--- config.mk ---
export PLATFORM = asap7
export DESIGN_NAME = ras
export DESIGN_NICKNAME = d
export VERILOG_FILES = /design/src/rtl/core_types_pkg.sv /design/src/rtl/ras.sv
export SDC_FILE = /design/constraint.sdc
export NUM_CORES = 1
export LEC_CHECK = 0
export ABC_AREA = 1
export BUFFER_PORTS_ARGS = -buffer_cell BUFx2_ASAP7_75t_R
export CAP_MARGIN = 40
export CORE_ASPECT_RATIO = 0.6
export CORE_MARGIN = 1
export CORE_UTILIZATION = 48
export CORNER = TC
export DETAILED_ROUTE_END_ITERATION = 10
export PLACE_DENSITY = 0.78
export SYNTH_ARGS = -nofsm -noshare
export SYNTH_HDL_FRONTEND = slang
export SYNTH_SLANG_ARGS = --single-unit
--- constraint.sdc ---
# times in ps, capacitances in fF
create_clock -name CLK -period 435 [get_ports CLK]
set_clock_uncertainty 10 [all_clocks]
set_input_delay 87 -clock CLK [delete_from_list [all_inputs] [get_ports CLK]]
set_output_delay 87 -clock CLK [all_outputs]
set_load 2 [all_outputs]
--- src/rtl/core_types_pkg.sv ---
// -----------------------------------------------------------------------------
// core_types_pkg
//   Shared fetch-stage types and constants. This slice holds the return address
//   stack (RAS) geometry, its reset content, and the checkpoint record that the
//   branch checkpoint storage keeps per in-flight branch.
//
//   Contents:
//     RAS_ENTRIES       stack depth (power of 2)
//     RAS_INDEX_WIDTH   head pointer width
//     RAS_COUNT_WIDTH   occupancy width (0..RAS_ENTRIES inclusive)
//     RAS_TARGET_WIDTH  stored target width (PC[31:1])
//     INIT_PC           reset content of every RAS entry (stored as INIT_PC[31:1])
//     INIT_TARGET       INIT_PC[31:1], the value actually held in the array
//     ras_ckpt_t        {index, count, target} checkpoint record
//     ras_make_ckpt()   convenience constructor for ras_ckpt_t
// -----------------------------------------------------------------------------
package core_types_pkg;

  localparam int unsigned RAS_ENTRIES      = 8;
  localparam int unsigned RAS_INDEX_WIDTH  = $clog2(RAS_ENTRIES);
  localparam int unsigned RAS_COUNT_WIDTH  = RAS_INDEX_WIDTH + 1;
  localparam int unsigned RAS_TARGET_WIDTH = 31;

  localparam logic [31:0] INIT_PC = 32'h8000_0000;
  localparam logic [RAS_TARGET_WIDTH-1:0] INIT_TARGET = INIT_PC[31:1];

  // Snapshot taken alongside each predicted branch; restored on mispredict.
  typedef struct packed {
    logic [RAS_INDEX_WIDTH-1:0]  index;
    logic [RAS_COUNT_WIDTH-1:0]  count;
    logic [RAS_TARGET_WIDTH-1:0] target;
  } ras_ckpt_t;

  function automatic ras_ckpt_t ras_make_ckpt(
    input logic [RAS_INDEX_WIDTH-1:0]  index,
    input logic [RAS_COUNT_WIDTH-1:0]  count,
    input logic [RAS_TARGET_WIDTH-1:0] target
  );
    ras_ckpt_t c;
    c.index  = index;
    c.count  = count;
    c.target = target;
    return c;
  endfunction

endpackage

--- src/rtl/ras.sv ---
// -----------------------------------------------------------------------------
// ras
//   Return address stack for the fetch predictors. Fetch pushes the link
//   address PC[31:1] on predicted calls and pops the top as the target on
//   predicted returns. Head index and occupancy are exported so the branch
//   checkpoint logic can snapshot them; the backend restores them through the
//   update port on mispredict/flush. Pure state, no prediction logic.
//
//   Ports:
//     CLK            clock (single domain)
//     nRST           asynchronous active-low reset
//     push_valid     push push_target this cycle
//     push_target    link address PC[31:1]
//     pop_valid      pop the top this cycle
//     update_valid   restore a checkpoint (wins over push/pop)
//     update_index   checkpointed head
//     update_count   checkpointed occupancy (0..RAS_ENTRIES)
//     update_target  checkpointed top target (only used with RAS_REPAIR_TOP_EN)
//     ras_target     array[head], combinational from registered state
//     ras_index      current head
//     ras_count      current occupancy
//     ras_empty      ras_count == 0
//
//   Configuration macro:
//     RAS_REPAIR_TOP_EN  when defined, an update also writes
//                        array[update_index] <= update_target, repairing a top
//                        entry clobbered by a wrong-path pop+push. When
//                        undefined, update_target is ignored.
//
//   Handshake: push_valid/pop_valid/update_valid are single-cycle qualifiers
//   with no ready; every asserted request is accepted on the next CLK edge and
//   its effect is visible on the outputs right after that edge.
// -----------------------------------------------------------------------------
module ras
  import core_types_pkg::*;
(
  input  logic                        CLK,
  input  logic                        nRST,
  input  logic                        push_valid,
  input  logic [RAS_TARGET_WIDTH-1:0] push_target,
  input  logic                        pop_valid,
  input  logic                        update_valid,
  input  logic [RAS_INDEX_WIDTH-1:0]  update_index,
  input  logic [RAS_COUNT_WIDTH-1:0]  update_count,
  input  logic [RAS_TARGET_WIDTH-1:0] update_target,
  output logic [RAS_TARGET_WIDTH-1:0] ras_target,
  output logic [RAS_INDEX_WIDTH-1:0]  ras_index,
  output logic [RAS_COUNT_WIDTH-1:0]  ras_count,
  output logic                        ras_empty
);

  localparam logic [RAS_COUNT_WIDTH-1:0] COUNT_FULL = RAS_COUNT_WIDTH'(RAS_ENTRIES);
  localparam logic [RAS_INDEX_WIDTH-1:0] IDX_ONE    = RAS_INDEX_WIDTH'(1);
  localparam logic [RAS_COUNT_WIDTH-1:0] CNT_ONE    = RAS_COUNT_WIDTH'(1);

  logic [RAS_TARGET_WIDTH-1:0] entries [RAS_ENTRIES];
  logic [RAS_INDEX_WIDTH-1:0]  head, head_nxt;
  logic [RAS_COUNT_WIDTH-1:0]  count, count_nxt;

  // Single array write port: at most one entry changes per cycle.
  logic                        wr_en;
  logic [RAS_INDEX_WIDTH-1:0]  wr_idx;
  logic [RAS_TARGET_WIDTH-1:0] wr_data;

`ifndef RAS_REPAIR_TOP_EN
  logic unused_update_target;
  assign unused_update_target = ^update_target;
`endif

  always_comb begin
    head_nxt  = head;
    count_nxt = count;
    wr_en     = 1'b0;
    wr_idx    = head;
    wr_data   = push_target;

    if (update_valid) begin
      head_nxt  = update_index;
      count_nxt = update_count;
`ifdef RAS_REPAIR_TOP_EN
      wr_en     = 1'b1;
      wr_idx    = update_index;
      wr_data   = update_target;
`endif
    end else if (push_valid && pop_valid) begin
      // Pop-then-push: replace the top in place, even when the stack is empty.
      wr_en = 1'b1;
    end else if (push_valid) begin
      // Pointer wraps naturally; when full this overwrites the oldest entry.
      head_nxt  = head + IDX_ONE;
      wr_en     = 1'b1;
      wr_idx    = head + IDX_ONE;
      count_nxt = (count == COUNT_FULL) ? count : count + CNT_ONE;
    end else if (pop_valid && (count != '0)) begin
      head_nxt  = head - IDX_ONE;
      count_nxt = count - CNT_ONE;
    end
  end

  always_ff @(posedge CLK or negedge nRST) begin
    if (!nRST) begin
      head  <= '0;
      count <= '0;
      for (int i = 0; i < RAS_ENTRIES; i++) begin
        entries[i] <= INIT_TARGET;
      end
    end else begin
      head  <= head_nxt;
      count <= count_nxt;
      if (wr_en) begin
        entries[wr_idx] <= wr_data;
      end
    end
  end

  assign ras_target = entries[head];
  assign ras_index  = head;
  assign ras_count  = count;
  assign ras_empty  = (count == '0);

endmodule

==> metrics.cfg, run 1 <==
[worst_setup_path]
crit_required_ps=338
crit-reg2reg-launch=ras_index[0]
critical_path_class=flip-flop to output pin
reg2reg_to=entries[220]
path_cells=BUFx6f, INVx8, BUFx12f, AO21x1, AO21x1, AO21x1, NAND2x1, BUFx3
cp_slowest_cell=DFFASRHQNx1
cp-start-kind=flip-flop
arrival_ps=336
slowest_delay_ps=67
critPathMaxFanout=11
worstRegToRegCells=10
crit_path_end_kind=output pin
cp_common_cell=AO21x1
reg2reg_slack_ps=33

[synthesis]
ys_seq_elements=255
synthCells=1706
syn_area_per_cell_um2=0.139
synth.distinct_cells=30
ys_warn_count=1
ys_seq_area_share_pct=40.8
synth_top_area_share_pct=40.8
syn_area_um2=237
ys_top_cells_by_count=OAI21x1, AO21x1, DFFASRHQNx1, INVx1, NAND3x1
synth_most_common_cell=OAI21x1
synth_flop_cell=DFFASRHQNx1
synth.area.top_cells=DFFASRHQNx1, OAI21x1, NAND3x1
synth.largest_area_cell=DFFASRHQNx1
async_flop_share_pct=100

[floorplan]
start_util_pct=48.7
die_y_um=19.2
io_pins=113
rows=63
fp.dieW_um=30.7
dieArea_um2=590
core_area_um2=487

[cts]
path_clk_slew_ps=18
cts_root_buf=BUFx8
clk_path_buf_depth=3
insertion_delay_ps=83
ctsHtreeMaxLevel=1
cts_tree=done
hold_buffers=0
cts.sinks=255
cts_buffers=15

[layout]
drive_gt1_share_pct=11.1
postLayoutCellArea_um2=264
fill_cells=2305
area.sequential_um2=96.7
multiInputGateArea_um2=116
diodes=0
syn_to_final_growth_pct=11.2
final_util_pct=54.2
fin_nets=2046

[power]
p_int_mw=2.04
finalPower_mw=3.38
seq_power_share_pct=40.1
powerDensity_nw_per_um2=12800
switchingPower_mw=1.35
pwr-share-clk_pct=15.3
p_comb_share_pct=44.6
swShare_pct=39.8
ir_worst_vdd_v=0.00621
p_leak_nw=166

[place]
dp_slack_ps=0.160
numPortBuffers=81
gp_congestion=0.563
placedInstanceArea_um2=253
dpl.hpwl_um=3390

[drt]
viasPerCell=7.85
first_pass_iters=4
first_iter_violations=417
wl_um=5520
remaining_drc_errors=0
num_vias=16800
detail-route-antenna-nets=0
detail_route.wl_per_cell_um=2.58

[grt]
grt_usage_pct=11.2
grt_max_degree=104
overflow=0
grt_pass1_vias=15300
grt_first_pass_wirelength_um=8430

[outcome]
violations=negative hold slack, max-slew violations
outcome=complete, but fails checks

[sta]
setup_ws_ps=2.39
slew_headroom_pct=-13.9
finalSetupViolations=0
final.min_clock_period_ps=433
hold-worst-slack_ps=-4.29
fin_crit_sh_pct=99.5
max_freq_ghz=2.31
hold_viol_final=1
rsz0062_at_grt=true
maxSlewViolCount=57
tightestPinTransition_ps=364

[flow_run]
maxCapViolations=0

[worst_hold_path]
hold_class=primary input to async pin

-- timing repair --
item	in CTS	in global routing
setup endpoints to repair	31	31
cloned	5	7
pin swaps	2	14
setup buffers	4	2
gates resized for setup	26	48
-- registers in the layout, indices dropped and copies added (netlist names) --
register   flops
ras_count      4
entries      248
ras_index      3
-- logic make-up (layout without fill, tap and decap cells) --
kind of cell / after synthesis / in the layout / share of synthesized area, %
xor+xnor: 7 / 7 / 0.473
fa+ha+maj: 1 / 1 / 0.0861
buf+inv: 404 / 423 / 10.2
flops: 255 / 255 / 40.8
compound gates: 651 / 651 / 28.2
other cells: 1 / 255 / 0.0184
simple gates: 387 / 387 / 20.3
-- final cells by class --
cell class / instances / area share [%]
multi-input cells: 1046 / 44.1
repair buffers: 163 / 7.04
repair inverters: 1 / 0.0442
well taps: 158 / 1.75
clock buffers: 21 / 2.06
flip-flops and latches: 255 / 36.7
inverters: 234 / 3.99
tie cells: 255 / 4.23
clock inverters: 4 / 0.122
-- critical path: cells and delay by family, from the launching register on --
kind	cells	cell delay, ps
flip-flops	1	67
AND/OR/NAND/NOR	1	20
AO/OA/AOI/OAI	3	70
buffers and inverters	4	88
-- power groups by stage --
stage          sequential (mW)  combinational, mW  clock [mW]
3_5_place_dp              1.37               1.45           0
2_1_floorplan             1.34               1.24           0
5_1_grt                   1.37               1.59       0.537
6_report                  1.36               1.51       0.517
3_3_place_gp              1.36               1.42           0
4_1_cts                   1.36               1.47       0.516
-- per-stage QoR --
stage	TNS, ps	cells
2_1_floorplan	0	1960
3_3_place_gp	0	2094
3_5_place_dp	0	2094
4_1_cts	0	2128
5_1_grt	-165	2137
6_report	0	2137
-- how the worst max path moves through the flow --
stage	cells after the start	startpoint	slack, ps	endpoint
CTS	8	ras_index[0]	0.6	ras_target[27]
floorplan	7	ras_index[0]	97	ras_target[15]
finish	8	ras_index[0]	2	ras_target[20]
detailed placement	10	update_valid	0.2	entries[110]
global route	7	ras_index[0]	-11	ras_target[26]
global placement	9	update_valid	8	entries[178]
-- placed cells by master (no fill, tap or decap), types with 2 or more instances in the layout --
cell type    count
INVx2            6
BUFx10          12
NAND3x1        189
BUFx12f          8
DFFASRHQNx1    255
NAND2x1        171
BUFx8            7
NOR2x1           9
BUFx2           55
AOI21x1         12
TIEHIx1        255
AO21x1         316
INVx4            3
BUFx6f          24
NOR2x2           4
AND3x1           2
AND2x2           4
BUFx3           60
OAI21x1        320
NAND2x2          3
INVx1          225
BUFx16f         15
INVx3            2
XOR2x2           6
OR3x1            3
-- routing by layer --
layer  up-vias  track usage, %  wire [um]
M7           -               0          1
M6           2               0          1
M5           4            1.37        113
M4         103            2.96        938
M3        1529            21.4       2550
M2        9301            29.1       1910
M1        5839               -          -
Power figures use the tool's default switching activity.
==> inputs of run 2 (changes only) <==
Settings changed: CORE_UTILIZATION 48 to 35, PLACE_DENSITY 0.78 to not set.
Clock period 435 ps to 540 ps, I/O delays scaled along.
==> metrics.cfg, run 2 (synthesis gave the netlist of run 1 again) <==
[place]
dpl.hpwl_um=3630  ; +7.3%
placedInstanceArea_um2=253  ; about the same
dp_slack_ps=58.3  ; +58.1 ps
gp_congestion=0.553  ; -1.7%
numPortBuffers=81  ; unchanged

[power]
finalPower_mw=2.67  ; -21%
seq_power_share_pct=40.9  ; +0.8 points
pwr-share-clk_pct=15.3  ; about the same
powerDensity_nw_per_um2=10300  ; -20%
switchingPower_mw=1.07  ; -21%
p_comb_share_pct=43.8  ; -0.8 points
p_leak_nw=157  ; -5.4%
p_int_mw=1.60  ; -21%
swShare_pct=40.1  ; +0.25 points
ir_worst_vdd_v=0.00289  ; -53%

[grt]
grt_first_pass_wirelength_um=8680  ; +3.0%
grt_max_degree=96  ; -7.7%
overflow=0  ; unchanged
grt_pass1_vias=14900  ; -2.6%
grt_usage_pct=8.69  ; -2.5 points

[sta]
setup_ws_ps=18.0  ; +15.6 ps
hold-worst-slack_ps=10.7  ; +15.0 ps
hold_viol_final=0  ; -1
final.min_clock_period_ps=522
fin_crit_sh_pct=96.7
slew_headroom_pct=37.0  ; +51 points
fin_tns_setup_ps=0  ; unchanged
maxSlewViolCount=0  ; -100%
max_freq_ghz=1.92
finalSetupViolations=0  ; unchanged
tightestPinTransition_ps=202  ; -163 ps
rsz0062_at_grt=false

[worst_setup_path]
crit_path_end_kind=output pin
cp-start-kind=flip-flop
cp_common_cell=AO21x1
cp_slowest_cell=DFFASRHQNx1
crit_required_ps=422  ; +84 ps
critical_path_class=flip-flop to output pin
worstRegToRegCells=9  ; -1
critPathMaxFanout=30  ; +19
slowest_delay_ps=89  ; +22 ps
path_cells=INVx4, BUFx6f, AO21x1, AO21x1, AO21x1, NAND2x1, BUFx2
arrival_ps=404  ; +68 ps

[worst_hold_path]
hold_class=primary input to async pin

[drt]
wl_um=5720  ; +3.6%
viasPerCell=7.69  ; -2.0%
detail-route-antenna-nets=0  ; unchanged
first_iter_violations=347  ; -17%
detail_route.wl_per_cell_um=2.67  ; +3.5%
num_vias=16400  ; -2.0%
remaining_drc_errors=0  ; unchanged
first_pass_iters=4  ; unchanged

[cts]
cts_buffers=15  ; unchanged
ctsHtreeMaxLevel=1  ; unchanged
path_clk_slew_ps=20  ; +3 ps
cts.sinks=255  ; unchanged
clk_path_buf_depth=3  ; unchanged
cts_setup_buffers=0  ; -4
insertion_delay_ps=84  ; about the same
cts_tree=done
cts_root_buf=BUFx8

[floorplan]
dieArea_um2=789  ; +34%
start_util_pct=35.4  ; -13 points
die_y_um=22.2  ; +15%
fp.dieW_um=35.6  ; +16%
core_area_um2=670  ; +38%
rows=74  ; +17%
io_pins=113  ; unchanged

[outcome]
outcome=completed

[layout]
largest-register=entries
fin_nets=2021  ; -1.2%
largest_reg_flops=248  ; unchanged
layout_common_cells=OAI21x1, AO21x1, DFFASRHQNx1, TIEHIx1, INVx1
diodes=0  ; unchanged
final_common_cell=OAI21x1
postLayoutCellArea_um2=259  ; -1.7%
drive_gt1_share_pct=9.84  ; -1.2 points
syn_to_final_growth_pct=9.33

[flow_run]
maxCapViolations=0  ; unchanged

==> run 2: cell count changes in the layout (fill, tap and decap cells not counted), sizes merged <==
cell and change:
BUF -24, INV -3
==> run 2: worst paths after layout <==
| check | slack [ps] | startpoint | to |
|---|---|---|---|
| max | 18 | ras_index[1] | ras_target[17] |
| min | 11 | nRST | entries[130] |
| max reg2reg | 85 | ras_index[1] | entries[195] |
| min reg2reg | 45 | entries[170] | entries[170] |
| max in group asynchronous | 311 | nRST | entries[18] |
| min in group CLK | 38 | update_index[2] | ras_index[2] |
==> run 2: layer usage <==
metal / vias to the layer above / track usage [%] / wire length, um
M1: 5787 / - / -
M2: 9502 / 23.1 / 2370
M3: 1074 / 16.6 / 2610
M4: 81 / 1.86 / 664
M5: 0 / 0.781 / 77
M6: 0 / 0 / 0
M7: - / 0 / 0
==> run 2: through the flow <==
| step | cells | utilization, % |
|---|---|---|
| after global placement | 2114 | 37.8 |
| after CTS | 2137 | 38.6 |
| after global routing | 2138 | 38.7 |
| after detailed placement | 2114 | 37.8 |
| final | 2138 | 38.7 |
| after floorplan | 1960 | - |
==> run 2: worst max-delay path: cells and delay by family, from the launching register on <==
| family | cells | cell delay (ps) |
|---|---|---|
| flops | 1 | 89 |
| compound gates | 3 | 74 |
| simple gates | 1 | 18 |
| buf+inv | 3 | 116 |
==> run 2: power groups by stage <==
stage	logic, mW	registers (mW)	clock network (mW)
after floorplan	0.996	1.08	0
final	1.17	1.09	0.407
after detailed placement	1.17	1.10	0
after CTS	1.18	1.09	0.411
after global placement	1.16	1.10	0
after global routing	1.24	1.11	0.425
==> run 2: layout make-up <==
class,instances,area [um^2]
Multi-Input combinational cell,1046,116
Sequential cell,255,96.7
Tie cell,255,11.2
Tap cell,186,5.42
Inverter,234,10.5
Clock buffer,21,5.38
Clock inverter,2,0.146
Timing Repair Buffer,139,13.7
Fill cell,3207,411
==> run 2: timing repair <==
action | in CTS | in global routing
endpoints found under the setup margin | 1 | 2
resized for setup | 1 | 1
hold buffers | 0 | 0
pin swaps | 0 | 0
==> inputs of run 3 (changes only) <==
Settings changed: BUFFER_PORTS_ARGS -buffer_cell BUFx2_ASAP7_75t_R to not set, CORE_ASPECT_RATIO 0.6 to 2, DONT_BUFFER_PORTS set to 1.
==> metrics.cfg, run 3 (synthesis gave the netlist of run 1 again) <==
[drt]
detail_route.wl_per_cell_um=2.62  ; -2.1%
num_vias=15700  ; -4.3%
wl_um=5580  ; -2.3%
remaining_drc_errors=0  ; unchanged
first_pass_iters=4  ; unchanged
detail-route-antenna-nets=0  ; unchanged
first_iter_violations=238  ; -31%
viasPerCell=7.38  ; -4.1%

[grt]
grt_pass1_vias=14000  ; -5.9%
grt_max_degree=256  ; +170%
grt_usage_pct=8.35  ; -0.34 points
grt_first_pass_wirelength_um=8300  ; -4.4%
overflow=0  ; unchanged

[floorplan]
core_area_um2=674  ; +0.62%
die_y_um=38.8  ; +75%
rows=136  ; +84%
start_util_pct=35.2  ; -0.22 points
io_pins=113  ; unchanged
dieArea_um2=792  ; +0.37%
fp.dieW_um=20.4  ; -43%

[sta]
fin_tns_setup_ps=0  ; unchanged
maxSlewViolCount=64  ; +64
fin_crit_sh_pct=93.5  ; -3.1 points
tightestPinTransition_ps=377  ; +176 ps
finalSetupViolations=0  ; unchanged
rsz0062_at_grt=false
hold_viol_final=0  ; unchanged
final.min_clock_period_ps=505  ; -16.9 ps
max_freq_ghz=1.98  ; +3.4%
slew_headroom_pct=-17.8  ; -55 points

[worst_hold_path]
hold_class=primary input to flip-flop
hold-path-endpoint=ras_count[3]
min_delay_path_depth=2
hold_start=update_valid

[worst_setup_path]
reg2reg_to=entries[67]
critical_path_class=flip-flop to output pin
crit_required_ps=422  ; about the same
critPathMaxFanout=35  ; +17%
reg2reg_slack_ps=97  ; +12 ps
path_cells=INVx3, BUFx6f, AO21x1, AO21x1, AO21x1, NAND2x1
arrival_ps=387  ; -17 ps
crit-reg2reg-launch=ras_index[0]
cp_common_cell=AO21x1
cp-start-kind=flip-flop
worstRegToRegCells=9  ; unchanged
slowest_delay_ps=83  ; -6 ps
crit_path_end_kind=output pin
cp_slowest_cell=DFFASRHQNx1

[layout]
largest-register=entries
diodes=0  ; unchanged
fin_nets=1929  ; -4.6%
layout_common_cells=OAI21x1, AO21x1, DFFASRHQNx1, TIEHIx1, INVx1
fill_cells=3306  ; +3.1%
drive_gt1_share_pct=5.43  ; -4.4 points
syn_to_final_growth_pct=7.32
final_common_cell=OAI21x1
multiInputGateArea_um2=116  ; unchanged
largest_reg_flops=248  ; unchanged
area.sequential_um2=96.7  ; unchanged

[cts]
insertion_delay_ps=87  ; +3 ps
cts_resized=0  ; -1
cts.sinks=255  ; unchanged
path_clk_slew_ps=16  ; -4 ps
cts_root_buf=BUFx8
ctsHtreeMaxLevel=1  ; unchanged
cts_buffers=16  ; +1
cts_tree=done
clk_path_buf_depth=3  ; unchanged

[flow_run]
maxCapViolations=0  ; unchanged

[place]
numPortBuffers=0  ; -100%
dpl.hpwl_um=3210  ; -12%
gp_congestion=0.538  ; -2.7%

[power]
finalPower_mw=2.62  ; -1.9%
powerDensity_nw_per_um2=10300  ; about the same
ir_worst_vdd_v=0.00338  ; +17%
p_leak_nw=148  ; -5.7%

[outcome]
violations=max-slew violations
outcome=complete, but fails checks

## run 3: changes by cell type in the layout (fill, tap and decap cells not counted), sizes merged
| cell | previous run | this run |
|---|---|---|
| BUF | 160 | 70 |
| INV | 236 | 235 |
## run 3: metrics by stage
step	cell area (um^2)	setup slack (ps)	util [%]	hold slack [ps]	cells
after global placement	247	106	36.7	45.3	2104
after detailed placement	248	103	36.8	45.9	2105
after global routing	255	16.4	37.8	9.97	2133
after floorplan	248	181	-	43.9	1960
after CTS	254	32.5	37.7	3.79	2130
final	255	34.9	37.8	14.0	2133
## run 3: report_power, final
part           switching [mW]  total, mW  internal [mW]
sequential              0.165       1.09          0.921
combinational           0.670       1.10          0.426
clock                   0.203      0.434          0.231
## run 3: worst max-delay path by stage
stage | startpoint | to | slack (ps) | depth (start not counted)
floorplan | ras_index[0] | ras_target[15] | 181 | 7
global placement | ras_index[0] | entries[88] | 106 | 9
detailed placement | ras_index[0] | entries[85] | 103 | 9
CTS | ras_index[0] | ras_target[7] | 33 | 6
global route | ras_index[0] | ras_target[7] | 16 | 6
finish | ras_index[0] | ras_target[7] | 35 | 6
## run 3: final cells by class
cell class	count	area share, %
timing repair buffer	46	2.32
tie	255	4.38
tap	272	3.12
sequential	255	38.0
multi-input combinational	1046	45.7
inverter	234	4.11
clock buffer	24	2.35
clock inverter	1	0.0344
## run 3: timing repair
item / in CTS / in global routing
endpoints found under the hold margin: 0 / 52
hold buffers: 0 / 2
setup buffers: 0 / 0
## run 3: critical path, delay by kind of cell, from the launching register on
| family | cells | cell delay (ps) |
|---|---|---|
| buffers and inverters | 2 | 96 |
| DFF | 1 | 83 |
| AOI/OAI and AO/OA | 3 | 77 |
| and+or+nand+nor | 1 | 29 |
## run 3: routing by layer
| metal | track usage [%] | routed length [um] |
|---|---|---|
| M7 | 0 | 4 |
| M6 | 0 | 0 |
| M5 | 0.828 | 47 |
| M4 | 2.99 | 745 |
| M3 | 17.0 | 2730 |
| M2 | 20.0 | 2060 |
